--- src/rtl/pia_bus_arbiter_pkg.sv ---
// Shared types and constants for the PIA register-bus arbiter.
package pia_bus_pkg;

    typedef enum logic [1:0] {IDLE, ACCESS, CAPTURE, BLOCKED} state_e;
    typedef enum logic {OWN_CPU, OWN_HOST} owner_e;

    localparam logic [6:0] ADR_INTIM  = 7'h04;
    localparam logic [6:0] ADR_INSTAT = 7'h05;

    // Reading these clears timer/interrupt flags inside the RIOT.
    function automatic logic is_side_effect_rd(input logic [6:0] adr);
        return (adr == ADR_INTIM) || (adr == ADR_INSTAT);
    endfunction

endpackage

--- src/rtl/pia_bus_arbiter_starve_cnt.sv ---
// Saturating count of cycles the host has been kept waiting for the bus.
module pia_starve_cnt #(
    parameter int unsigned MAX_WAIT = 15
) (
    input  logic clk_i,
    input  logic rst_ni,
    input  logic inc_i,
    input  logic clr_i,
    output logic at_max_o
);

    localparam logic [3:0] MaxW = 4'(MAX_WAIT);

    logic [3:0] cnt_q, cnt_d;

    always_comb begin
        cnt_d = cnt_q;
        if (clr_i) begin
            cnt_d = 4'd0;
        end else if (inc_i && (cnt_q != MaxW)) begin
            cnt_d = cnt_q + 4'd1;
        end
    end

    always_ff @(posedge clk_i or negedge rst_ni) begin
        if (!rst_ni) begin
            cnt_q <= 4'd0;
        end else begin
            cnt_q <= cnt_d;
        end
    end

    assign at_max_o = (cnt_q == MaxW);

endmodule

--- src/rtl/pia_bus_arbiter.sv ---
// Arbitrates the single RIOT register bus between the 6502 and the host debug port.
module pia_bus_arbiter
    import pia_bus_pkg::*;
#(
    parameter int unsigned MAX_WAIT  = 15,
    parameter bit          HOST_SAFE = 1'b1
) (
    input  logic       clk_i,
    input  logic       rst_ni,
    input  logic       cpu_stb_i,
    input  logic       cpu_we_i,
    input  logic [6:0] cpu_adr_i,
    input  logic [7:0] cpu_dat_i,
    output logic       cpu_ack_o,
    output logic [7:0] cpu_dat_o,
    output logic       cpu_stall_o,
    input  logic       host_stb_i,
    input  logic       host_we_i,
    input  logic [6:0] host_adr_i,
    input  logic [7:0] host_dat_i,
    output logic       host_ack_o,
    output logic [7:0] host_dat_o,
    output logic       host_err_o,
    output logic       pia_stb_o,
    output logic       pia_we_o,
    output logic [6:0] pia_adr_o,
    output logic [7:0] pia_dat_o,
    input  logic [7:0] pia_dat_i
);

    state_e     state_q, state_d;
    owner_e     owner_q, owner_d;
    logic       we_q, we_d;
    logic [6:0] adr_q, adr_d;
    logic [7:0] wdat_q, wdat_d;
    logic [7:0] cpu_dat_q, cpu_dat_d;
    logic [7:0] host_dat_q, host_dat_d;
    logic       grant_cpu, grant_host;
    logic       host_at_max, cnt_inc, cnt_clr;
    logic       done;

    always_comb begin
        state_d    = state_q;
        owner_d    = owner_q;
        we_d       = we_q;
        adr_d      = adr_q;
        wdat_d     = wdat_q;
        cpu_dat_d  = cpu_dat_q;
        host_dat_d = host_dat_q;
        grant_cpu  = 1'b0;
        grant_host = 1'b0;

        case (state_q)
            IDLE: begin
                // CPU has priority unless the host has waited out its budget.
                if (host_stb_i && (host_at_max || !cpu_stb_i)) begin
                    grant_host = 1'b1;
                    owner_d    = OWN_HOST;
                    if (HOST_SAFE && !host_we_i && is_side_effect_rd(host_adr_i)) begin
                        state_d = BLOCKED;
                    end else begin
                        state_d = ACCESS;
                        we_d    = host_we_i;
                        adr_d   = host_adr_i;
                        wdat_d  = host_dat_i;
                    end
                end else if (cpu_stb_i) begin
                    grant_cpu = 1'b1;
                    owner_d   = OWN_CPU;
                    state_d   = ACCESS;
                    we_d      = cpu_we_i;
                    adr_d     = cpu_adr_i;
                    wdat_d    = cpu_dat_i;
                end
            end
            ACCESS: state_d = we_q ? IDLE : CAPTURE;
            CAPTURE: begin
                state_d = IDLE;
                if (owner_q == OWN_CPU) begin
                    cpu_dat_d = pia_dat_i;
                end else begin
                    host_dat_d = pia_dat_i;
                end
            end
            BLOCKED: begin
                state_d    = IDLE;
                host_dat_d = 8'h00;
            end
            default: state_d = IDLE;
        endcase
    end

    always_ff @(posedge clk_i or negedge rst_ni) begin
        if (!rst_ni) begin
            state_q    <= IDLE;
            owner_q    <= OWN_CPU;
            we_q       <= 1'b0;
            adr_q      <= 7'h00;
            wdat_q     <= 8'h00;
            cpu_dat_q  <= 8'h00;
            host_dat_q <= 8'h00;
        end else begin
            state_q    <= state_d;
            owner_q    <= owner_d;
            we_q       <= we_d;
            adr_q      <= adr_d;
            wdat_q     <= wdat_d;
            cpu_dat_q  <= cpu_dat_d;
            host_dat_q <= host_dat_d;
        end
    end

    assign cnt_inc = host_stb_i && !grant_host && !((state_q != IDLE) && (owner_q == OWN_HOST));
    assign cnt_clr = !host_stb_i || grant_host;

    pia_starve_cnt #(
        .MAX_WAIT(MAX_WAIT)
    ) u_starve_cnt (
        .clk_i   (clk_i),
        .rst_ni  (rst_ni),
        .inc_i   (cnt_inc),
        .clr_i   (cnt_clr),
        .at_max_o(host_at_max)
    );

    // Acks are Moore outputs of the last busy cycle, so the following IDLE can re-grant.
    assign done        = ((state_q == ACCESS) && we_q) || (state_q == CAPTURE);
    assign cpu_ack_o   = done && (owner_q == OWN_CPU);
    assign host_ack_o  = (done && (owner_q == OWN_HOST)) || (state_q == BLOCKED);
    assign host_err_o  = (state_q == BLOCKED);
    assign cpu_dat_o   = ((state_q == CAPTURE) && (owner_q == OWN_CPU)) ? pia_dat_i : cpu_dat_q;
    assign host_dat_o  = (state_q == BLOCKED) ? 8'h00 :
                         ((state_q == CAPTURE) && (owner_q == OWN_HOST)) ? pia_dat_i : host_dat_q;
    assign cpu_stall_o = cpu_stb_i && !grant_cpu && !((state_q != IDLE) && (owner_q == OWN_CPU));

    assign pia_stb_o = (state_q == ACCESS);
    assign pia_we_o  = (state_q == ACCESS) && we_q;
    assign pia_adr_o = adr_q;
    assign pia_dat_o = wdat_q;

endmodule

--- config.mk ---
export PLATFORM = asap7
export DESIGN_NAME = pia_bus_arbiter
export DESIGN_NICKNAME = d
export VERILOG_FILES = /design/src/rtl/pia_bus_arbiter_pkg.sv /design/src/rtl/pia_bus_arbiter_starve_cnt.sv /design/src/rtl/pia_bus_arbiter.sv
export SDC_FILE = /design/constraint.sdc
export NUM_CORES = 1
export LEC_CHECK = 0
export BUFFER_PORTS_ARGS = -buffer_cell BUFx2_ASAP7_75t_R
export CAP_MARGIN = 40
export CORE_MARGIN = 1.5
export CORE_UTILIZATION = 35
export CORNER = TC
export CTS_CLUSTER_DIAMETER = 25
export DETAILED_ROUTE_END_ITERATION = 10
export GPL_TIMING_DRIVEN = 0
export HOLD_SLACK_MARGIN = 10.0
export PLACE_DENSITY_LB_ADDON = 0.3
export SLEW_MARGIN = 20
export SYNTH_ARGS = -nofsm -noshare
export SYNTH_HDL_FRONTEND = slang
export SYNTH_SLANG_ARGS = --single-unit
--- constraint.sdc ---
# times in ps, capacitances in fF
create_clock -name clk_i -period 380 [get_ports clk_i]
set_clock_uncertainty 10 [all_clocks]
set_input_delay 57 -clock clk_i [delete_from_list [all_inputs] [get_ports clk_i]]
set_output_delay 57 -clock clk_i [all_outputs]
set_load 0.5 [all_outputs]
# Yosys cells after proc, flatten, opt, wreduce, memory -nomap -nowiden
# Index checks and enable logic that the tools add are counted.
# totals
ff_bits	39
out_inout_bits	37
wordCells	84
# op_classes
addsub	1
eq_ne	10
muxes	28
bitwise	1
reduce_logical	36
# ops
operator	n
$mux 8	7
$mux 7	3
$pmux 8 s2	1
$eq 7x3->1 const B	2
$logic_and 1x1->1	14
$mux 1	10
$mux 2	4
$mux 4	2
$reduce_bool 2->1	4
$logic_not 1->1	7
$pmux 2 s3	1
$reduce_and 2->1	3
$logic_or 1x1->1	5
$add 4x1->4 const B	1
$eq 2x2->1 const B	2
$eq 4x4->1 const B	1
$ne 2x2->1 const B	2
$ne 4x4->1 const B	1
$ne 3x3->1 const B	1
$reduce_and 3->1	1
$eq 2x1->1 const B	1
$logic_not 2->1	1
$reduce_or 2->1	1
$not 1->1	1

# Logic depth before layout (Yosys ltp)
# Gate-level depths: netlist of the first run.
# depth
word_depth	11
depth_mapped	6
mapped_depth_nobuf	4

# Modules after synthesis
# A second synthesis of the first run with hierarchy kept.
# unflattened
hier_cells	217
area_unflattened_um2	32.761
# modules_own_cells
module	instances	cells_each	area_each_um2	seq_area_each_um2
pia_bus_arbiter	1	194	29.524	13.268
pia_starve_cnt	1	23	3.237	1.516

# Worst setup path after synthesis of the first run
# No wires, ideal clock.
# synth_path
path_kind	register to output
from	register state_q[1]
to	output port cpu_dat_o[5]
t_arrival_ps	237.6
t_required_ps	313.0
slack_ps	75.4
stages_incl_launch_ff	7
path_buffers	2
cell_sequence	DFFASRHQNx1 > INVx1 > AND3x1 > BUFx2 > BUFx2 > NOR2x1 > AO21x1
# synth_via
elab_chain_cells	3
# synth_lines
item	line	text
start: declaration	pia_bus_arbiter.sv:31	state_e state_q, state_d;
start signal: assignment	pia_bus_arbiter.sv:103	state_q <= state_d;
$eq 2x2->1	pia_bus_arbiter.sv:131	assign cpu_dat_o = ((state_q == CAPTURE) && (owner_q == OWN_CPU)) ? pia_dat_i : cpu_dat_q;
$logic_and 1x1->1	pia_bus_arbiter.sv:131	
$mux 8	pia_bus_arbiter.sv:131	
end: declaration	pia_bus_arbiter.sv:15	output logic [7:0] cpu_dat_o,
# No other way between the ends.

# Worst setup path after layout of the first run
# layout_path
from	register u_starve_cnt.cnt_q[2]
to	output port cpu_stall_o
# layout_via
elab_chain_cells	8
# layout_lines
item	line	text
start: declaration	pia_bus_arbiter_starve_cnt.sv:14	logic [3:0] cnt_q, cnt_d;
start signal: assignment	pia_bus_arbiter_starve_cnt.sv:29	cnt_q <= cnt_d;
$eq 4x4->1	pia_bus_arbiter_starve_cnt.sv:33	assign at_max_o = (cnt_q == MaxW);
$logic_or 1x1->1	pia_bus_arbiter.sv:56	if (host_stb_i && (host_at_max || !cpu_stb_i)) begin
$logic_and 1x1->1	pia_bus_arbiter.sv:56	
$mux 1	pia_bus_arbiter.sv:56	
$mux 1	pia_bus_arbiter.sv:53	case (state_q)
$logic_not 1->1	pia_bus_arbiter.sv:134	assign cpu_stall_o = cpu_stb_i && !grant_cpu && !((state_q != IDLE) && (owner_q == OWN_CPU));
$logic_and 1x1->1 (2 in series)	pia_bus_arbiter.sv:134	
end: declaration	pia_bus_arbiter.sv:16	output logic cpu_stall_o,
# No other way between the ends.

==> run metrics, run 1 <==
outcome=finished clean; global route overflow=0; post-synthesis xor/xnor area fraction=0%; Cell variety after synth=25; Post-Place Cells=388; critical path capture point=cpu_stall_o; Vias=2430; final non-filler cell total=407; Slew @ Worst Pin=181 ps; syn avg cell area=0.146 um2; 1st-pass router iterations=4; first-pass GRT wire length=1120 um; sequential area share after synthesis=49.8%; HPWL Detailed=572 um; warnings from Yosys=1; top cell type's share of synthesized area=49.8%; area of the mapped netlist=29.7 um2; core footprint=81.8 um2; root buffer cell=BUFx2; Yosys reg bits=39; top cells by area, synth=DFFASRHQNx1 (50%), AO22x1 (7.1%), OA211x2 (6.3%), OR3x1 (5.6%), INVx1 (4.6%); max-slew violations=0; Synth top cells by count=DFFASRHQNx1 (39), INVx1 (31), OR3x1 (19), AO22x1 (16), OA211x2 (16); clk buf depth=2; crit path DAT=296 ps; Setup crit end kind=output port; R2R cell count=6; Pleak=27.1 nW; # port buffers=80; kind of critical path=register to output port; Initial Utilization=36.3%; diode count=0; FMAX=2750 MHz; Post-Syn Instances=204; Die W=12.2 um; gpl congestion=0.502; critical path peak fanout=10; RSZ-0062 raised after global routing=false; Via density=5.97; largest family of logic cells by synthesized area=compound AO/OA/AOI/OAI gates; drt first-iter violations=39; worst r2r src=u_starve_cnt.cnt_q[2]; chip height=12.2 um; Routed wire per std cell=1.78 um; pre-CTS setup slack=31.8 ps; CTS H-tree lvls=2; layout net count=384; RR Endpoint=pia_dat_o[5]; Filler Cell Count=477; Setup TNS Final=0 ps; adder-cell share of the synthesized area=0%; Setup WS post-layout=16.5 ps; Critical Path Source=u_starve_cnt.cnt_q[2]; FF/Latch Area=14.8 um2; area of the multi-input gates=12.3 um2; Cell Pwr Density=14400 nW/um2; final hold violation count=0; endpoints failing setup=0; VDD IR max=2.87 mV; WP data required=313 ps; layout cell share with drive strength beyond 1=41.3%; worst min path class=input pin to async pin; Clock Latency Late Sink=54 ps; Tot Pwr=0.584 mW; simple logic cell fraction of the synthesized area=20.2%; count leader, synth=DFFASRHQNx1; largest net degree at the start of global routing=40; Clock transition at path regs=39 ps; vias in the first global route=2267; final period utilization=95.7%; layout overhead on the synthesized area=36.7%; Detailed Route WL=726 um; # rows=33; post-route ant nets=0; min Tclk post-route=363 ps; share of synthesized registers carrying an async set or reset=100%; CTS tree=built; clock sinks=39; CTS Buf Count=5; IO Pins=81; Max-cap violations=0; leading area contributor after synthesis=DFFASRHQNx1; CP Launch Type=register; max_slew headroom=43.5%; Main synth FF type=DFFASRHQNx1; Compound-Gate Fraction of Synth Area=21.3%; die footprint=149 um2; DR DRC count=0; R2R Setup Slk=95 ps; GRT Util Overall=5.85%
## sequential cells by signal, summed over array words and instances (netlist names)
name and count:
cpu_dat_q 8, host_dat_q 8, owner_q 1, pia_adr_o 7
pia_dat_o 8, state_q 2, u_starve_cnt.cnt_q 4, we_q 1
## critical path, stage by stage (launching register included)
cell and delay, ps:
DFFASRHQNx1 80, OR4x1 49, AOI21x1 18, BUFx3 30
AND2x2 26, OA21x2 21, BUFx2 18
## through the flow
| stage | utilization (%) | hold slack, ps | cell area [um2] |
|---|---|---|---|
| floorplan | - | 25.8 | 31.4 |
| global placement | 47.8 | 57.0 | 39.1 |
| detailed placement | 47.8 | 57.0 | 39.1 |
| CTS | 49.4 | 17.6 | 40.4 |
| global route | 49.6 | 16.2 | 40.6 |
| finish | 49.6 | 11.7 | 40.6 |
## final cells by class
class,count,area share (%)
buffer,12,2.84
clock buffer,5,0.898
clock inverter,3,0.575
inverter,31,3.34
multi-input combinational,120,30.3
sequential,39,36.4
tap,66,4.74
tie,39,4.20
timing repair buffer,92,16.7
## how the worst min path moves through the flow
| stage | endpoint | slack (ps) | cells past startpoint |
|---|---|---|---|
| after floorplan | cpu_dat_q[0] | 26 | 0 |
| after global placement | state_q[1] | 57 | 1 |
| after detailed placement | host_dat_q[0] | 57 | 2 |
| after CTS | pia_adr_o[4] | 18 | 1 |
| after global routing | pia_adr_o[4] | 16 | 1 |
| final | pia_adr_o[4] | 12 | 1 |
## layer usage
layer	vias to the layer above	GRT usage, %	routed length (um)
M7	-	0	0
M6	0	0	0
M5	0	3.12	52
M4	49	2.87	77
M3	171	10.7	332
M2	1262	12.2	263
M1	948	-	-
## timing repair
action,in CTS,in global routing
gates cloned,0,0
setup endpoints to repair,9,1
hold endpoints to repair,13,0
hold buffers,8,0
setup buffers,2,2
gates resized for setup,0,1
## where the power goes
| group | internal [mW] | switching [mW] | total [mW] |
|---|---|---|---|
| clock network | 0.0169 | 0.0429 | 0.0598 |
| logic | 0.168 | 0.142 | 0.310 |
| registers | 0.193 | 0.0213 | 0.215 |
| total | 0.378 | 0.206 | 0.584 |
## placed cells by master, fill, tap and decap left out, types with 4 or more instances in the layout
cell / count
BUFx2: 98
AOI21x1: 4
OR3x1: 19
OR4x2: 4
NOR2x1: 13
OR4x1: 12
AND3x1: 6
OA211x2: 16
AND2x2: 4
BUFx3: 8
DFFASRHQNx1: 39
INVx1: 31
AO22x1: 16
AO21x1: 14
TIEHIx1: 39
## logic make-up (layout without fill, tap and decap cells)
| kind of cell | after synthesis | count (layout) |
|---|---|---|
| buffers and inverters | 44 | 143 |
| AOI/OAI and AO/OA | 56 | 56 |
| and+or+nand+nor | 64 | 64 |
| other | 1 | 39 |
| DFF | 39 | 39 |
No activity file was read; power rests on OpenSTA's default activity.
==> inputs of run 2 (changes only) <==
--- a/config.mk
+++ b/config.mk
@@ -5,6 +5,7 @@
 export SDC_FILE = /design/constraint.sdc
 export NUM_CORES = 1
 export LEC_CHECK = 0
+export ABC_CLOCK_PERIOD_IN_PS = 380
 export BUFFER_PORTS_ARGS = -buffer_cell BUFx2_ASAP7_75t_R
 export CAP_MARGIN = 40
 export CORE_MARGIN = 1.5
@@ -12,9 +13,8 @@
 export CORNER = TC
 export CTS_CLUSTER_DIAMETER = 25
 export DETAILED_ROUTE_END_ITERATION = 10
-export GPL_TIMING_DRIVEN = 0
 export HOLD_SLACK_MARGIN = 10.0
-export PLACE_DENSITY_LB_ADDON = 0.3
+export PLACE_DENSITY = 0.63
 export SLEW_MARGIN = 20
 export SYNTH_ARGS = -nofsm -noshare
 export SYNTH_HDL_FRONTEND = slang
==> run 2 against run 1 <==
Compared with the run above:
- combinational power decreased by 6%
- register-to-register slack got worse by 37 ps
- worst hold slack improved by 3.7 ps
- non-clock buffer count decreased by 8
- critical path depth decreased by 1
- core utilization decreased by 0.68 points
- die area unchanged
- largest cell class unchanged
- largest power group unchanged
==> run metrics, run 2 (synthesis gave the netlist of run 1 again) <==
outcome=finished clean; layout cell share with drive strength beyond 1=40.2% (-1.1 points); Detailed Route WL=692 um (-4.7%); first-pass GRT wire length=1110 um (-1.1%); R2R cell count=4 (-2); RSZ-0062 raised after global routing=false; critical path peak fanout=10 (unchanged); Initial Utilization=36.3% (unchanged); Routed wire per std cell=1.73 um (-2.8%); Post-Place Cells=378 (-2.6%); Die W=12.2 um (unchanged); Clock transition at path regs=36 ps (-3 ps); Vias=2393 (-1.5%); Setup TNS Final=0 ps (unchanged); root buffer cell=BUFx2; Hold Slack=15.3 ps (+3.67 ps); WP data required=313 ps (about the same); vias in the first global route=2316 (+2.2%); DR DRC count=0 (unchanged); Max-cap violations=0 (unchanged); Clock Latency Late Sink=53 ps (-2 ps); die footprint=149 um2 (unchanged); commonest non-fill, non-tap cells in the layout=BUFx2 (92), DFFASRHQNx1 (39), TIEHIx1 (39); global route overflow=0 (unchanged); FF/Latch Area=14.8 um2 (unchanged); clk buf depth=2 (unchanged); area of the multi-input gates=12.3 um2 (+0.12%); IO Pins=81 (unchanged); Filler Cell Count=458 (-4.0%); Pleak=26.5 nW (-2.3%); kind of critical path=register to output port; min Tclk post-route=361 ps (-2.93 ps); core footprint=81.8 um2 (unchanged); GRT Util Overall=5.68% (-0.17 points); worst stage delay on the critical path=78 ps (about the same); gpl congestion=0.503 (+0.22%); Via density=6.00 (+0.45%); RR Endpoint=pia_dat_o[5]; CTS Buf Count=5 (unchanged); # rows=33 (unchanged); HPWL Detailed=537 um (-6.0%); chip height=12.2 um (unchanged); largest net degree at the start of global routing=40 (unchanged); CTS tree=built; final non-filler cell total=399 (-2.0%); FMAX=2770 MHz (+0.81%); final hold violation count=0 (unchanged); # port buffers=80 (unchanged); endpoints failing setup=0 (unchanged); VDD IR max=3.83 mV (+34%); layout overhead on the synthesized area=34.8%; worst r2r src=state_q[0]; clock sinks=39 (unchanged); CTS H-tree lvls=2 (unchanged); Cell Pwr Density=14600 nW/um2 (+1.3%); Slew @ Worst Pin=179 ps (-1.62 ps); 1st-pass router iterations=3 (-1); CP Cell Sequence=OR4x1 > AOI21x1 > AND2x2 > OA21x2 > BUFx2; final period utilization=94.9% (-0.77 points); R2R Setup Slk=58 ps (-37 ps); Slowest-stage cell, CP=DFFASRHQNx1; layout net count=376 (-2.1%); Setup crit end kind=output port; diode count=0 (unchanged); drt first-iter violations=57 (+46%); commonest non-fill, non-tap cell in the layout=BUFx2; max-slew violations=0 (unchanged); post-route ant nets=0 (unchanged); CP Launch Type=register; max_slew headroom=44.0% (+0.51 points); worst min path class=input pin to async pin; crit path DAT=294 ps (-3 ps)
## run 2: cell types whose count changed in the layout (fill, tap and decap cells not counted)
cell	delta
BUFx2	-6
BUFx10	+1
AND3x1	-1
BUFx6f	-3
BUFx3	+1
BUFx8	+1
INVx3	-1
INVx4	-1
AND3x2	+1
## run 2: metrics by stage
step           cell area, um2  utilization, %  power, mW  setup slack [ps]
2_1_floorplan            31.4               -      0.422              75.4
3_3_place_gp             38.2            46.7      0.510              67.2
3_5_place_dp             38.2            46.7      0.512              62.8
4_1_cts                  39.5            48.2      0.586              6.18
5_1_grt                  40.1            49.0      0.614              2.31
6_report                 40.1            49.0      0.583              19.4
## run 2: how the worst max path moves through the flow
stage	from	to	cells after the start
finish	u_starve_cnt.cnt_q[1]	cpu_stall_o	5
global route	u_starve_cnt.cnt_q[1]	cpu_stall_o	5
CTS	u_starve_cnt.cnt_q[1]	cpu_stall_o	5
detailed placement	state_q[0]	pia_dat_o[6]	4
global placement	state_q[0]	pia_adr_o[5]	4
floorplan	state_q[1]	cpu_dat_o[5]	6
## run 2: worst max-delay path: cells and delay by family (launching register included)
kind                   cells  cell delay, ps
and+or+nand+nor            2              83
DFF                        1              78
AOI/OAI and AO/OA          2              61
buffers and inverters      1              18
## run 2: metal layers
| metal | wire, um | GRT usage (%) |
|---|---|---|
| M6 | 0 | 0 |
| M5 | 46 | 2.57 |
| M2 | 254 | 11.8 |
| M4 | 76 | 3.01 |
| M3 | 314 | 10.6 |
| M7 | 0 | 0 |
## run 2: cell type report
type                            instances  share of cell area, %
Sequential cell                        39                   36.9
Clock inverter                          1                  0.182
Clock buffer                            7                   1.86
Multi-Input combinational cell        120                   30.8
Timing Repair Buffer                   96                   17.8
Tie cell                               39                   4.26
Inverter                               31                   3.39
Tap cell                               66                   4.81
## run 2: timing repair
action,4_1_cts,5_1_grt
gates resized for setup,1,0
endpoints found under the setup margin,6,1
hold endpoints to repair,9,2
pin swaps,0,0
hold buffers,6,1
setup buffers,0,6
## run 2: power breakdown
group	internal, mW	switching [mW]
registers	0.194	0.0256
logic	0.158	0.132
clock network	0.0343	0.0394
total	0.386	0.197
==> inputs of run 3 (changes only) <==
--- a/config.mk
+++ b/config.mk
@@ -11,11 +11,14 @@
 export CORE_MARGIN = 1.5
 export CORE_UTILIZATION = 35
 export CORNER = TC
+export CTS_BUF_LIST = BUFx8_ASAP7_75t_R
 export CTS_CLUSTER_DIAMETER = 25
 export DETAILED_ROUTE_END_ITERATION = 10
 export HOLD_SLACK_MARGIN = 10.0
-export PLACE_DENSITY = 0.63
+export PLACE_DENSITY = 0.62
 export SLEW_MARGIN = 20
 export SYNTH_ARGS = -nofsm -noshare
 export SYNTH_HDL_FRONTEND = slang
+export SYNTH_HIERARCHICAL = 1
+export SYNTH_MINIMUM_KEEP_SIZE = 0
 export SYNTH_SLANG_ARGS = --single-unit
==> run 3 against run 2 <==
Compared with the run above:
- cell area increased by 5.8%
- flip-flop and latch count is the same
- area after synthesis is 10% higher
- largest cell class is now multi-input combinational cells
- first-iteration DRC count decreased by 5.3%
- wire length is 5.1% higher
- largest power group unchanged
==> run metrics, run 3 <==
outcome=finished clean; die footprint=161 um2 (+7.7%); Routed wire per std cell=1.81 um (+4.5%); leading area contributor after synthesis=DFFASRHQNx1; diode count=0 (unchanged); clk buf depth=2 (unchanged); clock sinks=39 (unchanged); count leader, synth=DFFASRHQNx1; # port buffers=80 (unchanged); vias in the first global route=2361 (+1.9%); final core occ=46.7% (-2.3 points); syn avg cell area=0.151 um2 (+3.6%); Tot Pwr=0.620 mW (+6.3%); warnings from Yosys=33 (+32); worst r2r src=u_starve_cnt/cnt_q[0]; top cell type's share of synthesized area=45.1% (-4.6 points); commonest non-fill, non-tap cell in the layout=BUFx2; final period utilization=94.9% (about the same); layout cell share with drive strength beyond 1=41.7% (+1.5 points); root buffer cell=BUFx8; Clock Latency Late Sink=47 ps (-5 ps); CTS Buf Count=5 (unchanged); first-pass GRT wire length=1170 um (+5.2%); RSZ-0062 raised after global routing=false; kind of critical path=register to output port; Clock transition at path regs=17 ps (-19 ps); design area=42.4 um2 (+5.8%); R2R cell count=7 (+3); Setup WS post-layout=19.2 ps (-0.222 ps); R2R Setup Slk=40 ps (-18 ps); area of the multi-input gates=15.0 um2 (+22%); gpl congestion=0.517 (+2.9%); CP Cell Sequence=INVx1 > OR3x1 > BUFx3 > NAND2x1 > OA211x2 > BUFx2; Slew @ Worst Pin=179 ps (-0.452 ps); Vias=2527 (+5.6%); 1st-pass router iterations=4 (+1); FF/Latch Area=14.8 um2 (unchanged); IO Pins=81 (unchanged); # resized after CTS=0 (-1); drt first-iter violations=54 (-5.3%); min Tclk post-route=361 ps (+0.222 ps); pre-CTS setup slack=38.3 ps (-24.4 ps); buffers and inverters on the worst path=3 (+2); Hold Buf Count CTS=0 (-6); sequential area share after synthesis=45.1% (-4.6 points); area of the mapped netlist=32.8 um2 (+10%); Max-cap violations=0 (unchanged); VDD IR max=3.36 mV (-12%); Levels on crit path=6 (+1); Initial Utilization=36.1% (-0.26 points); Post-Place Cells=393 (+4.0%); CTS H-tree lvls=2 (unchanged); Detailed Route WL=727 um (+5.1%); critical path peak fanout=24 (+14); commonest non-fill, non-tap cells in the layout=BUFx2 (80), DFFASRHQNx1 (39), TIEHIx1 (39); crit path DAT=294 ps (about the same); core footprint=90.8 um2 (+11%); Cell Pwr Density=14600 nW/um2 (+0.47%); Slowest-stage cell, CP=DFFASRHQNx1; worst min path class=input pin to async pin; endpoints failing setup=0 (unchanged); HPWL Detailed=569 um (+5.8%); layout net count=374 (-0.53%); Post-Syn Instances=217 (+6.4%); WP data required=313 ps (about the same); share of synthesized registers carrying an async set or reset=100% (unchanged); Die W=12.7 um (+3.8%); Cell variety after synth=27 (+8.0%); Setup TNS Final=0 ps (unchanged); Critical Path Source=state_q[0]; global route overflow=0 (unchanged); CTS tree=built; # rows=35 (+6.1%); Filler Cell Count=492 (+7.4%); Post-CTS Setup Repair Bufs=0 (unchanged); final non-filler cell total=401 (+0.50%); Pleak=27.0 nW (+1.8%); critical path's top delay family=buffers and inverters; Synth top cells by count=DFFASRHQNx1 (39), OA211x2 (33), INVx1 (27), AOI211x1 (16); CP Launch Type=register; chip height=12.7 um (+3.8%); Via density=6.30 (+5.1%); Yosys reg bits=39 (unchanged); GRT Util Overall=5.54% (-0.14 points); DP Area=41.3 um2 (+8.1%); max_slew headroom=44.1% (+0.14 points); post-route ant nets=0 (unchanged); Hold Slack=23.8 ps (+8.45 ps); FMAX=2770 MHz (about the same); layout overhead on the synthesized area=29.4%; top cells by area, synth=DFFASRHQNx1 (45%), OA211x2 (12%), AOI211x1 (8.5%), AOI22x1 (6.7%), AO21x1 (4.0%); final hold violation count=0 (unchanged); Main synth FF type=DFFASRHQNx1; DR DRC count=0 (unchanged); largest net degree at the start of global routing=40 (unchanged); worst stage delay on the critical path=77 ps (about the same); Setup crit end kind=output port; critical path capture point=host_dat_o[5]; max-slew violations=0 (unchanged); RR Endpoint=pia_dat_o[1]
-- run 3: cells by family after synthesis --
group	count (synthesis)	share of synthesized area, %
AOI/OAI and AO/OA	90	34.8
buffers and inverters	46	8.72
DFF	39	45.1
other	2	0.267
and+or+nand+nor	40	11.0
-- run 3: how the worst min path moves through the flow --
| stage | endpoint | slack, ps | cells past startpoint |
|---|---|---|---|
| after floorplan | cpu_dat_q[0] | 26 | 0 |
| after global placement | pia_dat_o[6] | 47 | 1 |
| after detailed placement | pia_adr_o[2] | 47 | 1 |
| after CTS | pia_adr_o[2] | 24 | 3 |
| after global routing | cpu_dat_q[0] | 24 | 2 |
| final | pia_dat_o[4] | 24 | 1 |
-- run 3: power breakdown --
| part | switching, mW | internal [mW] | total [mW] | leakage, nW |
|---|---|---|---|---|
| clock network | 0.0443 | 0.0482 | 0.0926 | 1.45 |
| logic | 0.136 | 0.161 | 0.297 | 18.9 |
| registers | 0.0395 | 0.191 | 0.231 | 6.66 |
| total | 0.220 | 0.400 | 0.620 | 27.0 |
-- run 3: area by class of cell --
class / instances / area share, %
clock buffers: 5 / 2.06
clock inverters: 3 / 0.550
flip-flops and latches: 39 / 34.9
inverters: 29 / 3.06
tie cells: 39 / 4.02
multi-input cells: 130 / 35.5
well taps: 70 / 4.82
repair buffers: 86 / 15.1
-- run 3: routing by layer --
metal | wire (um) | global-route usage (%)
M6 | 0 | 0
M7 | 0 | 0
M4 | 65 | 2.22
M3 | 317 | 9.58
M5 | 63 | 3.47
M2 | 281 | 12.3
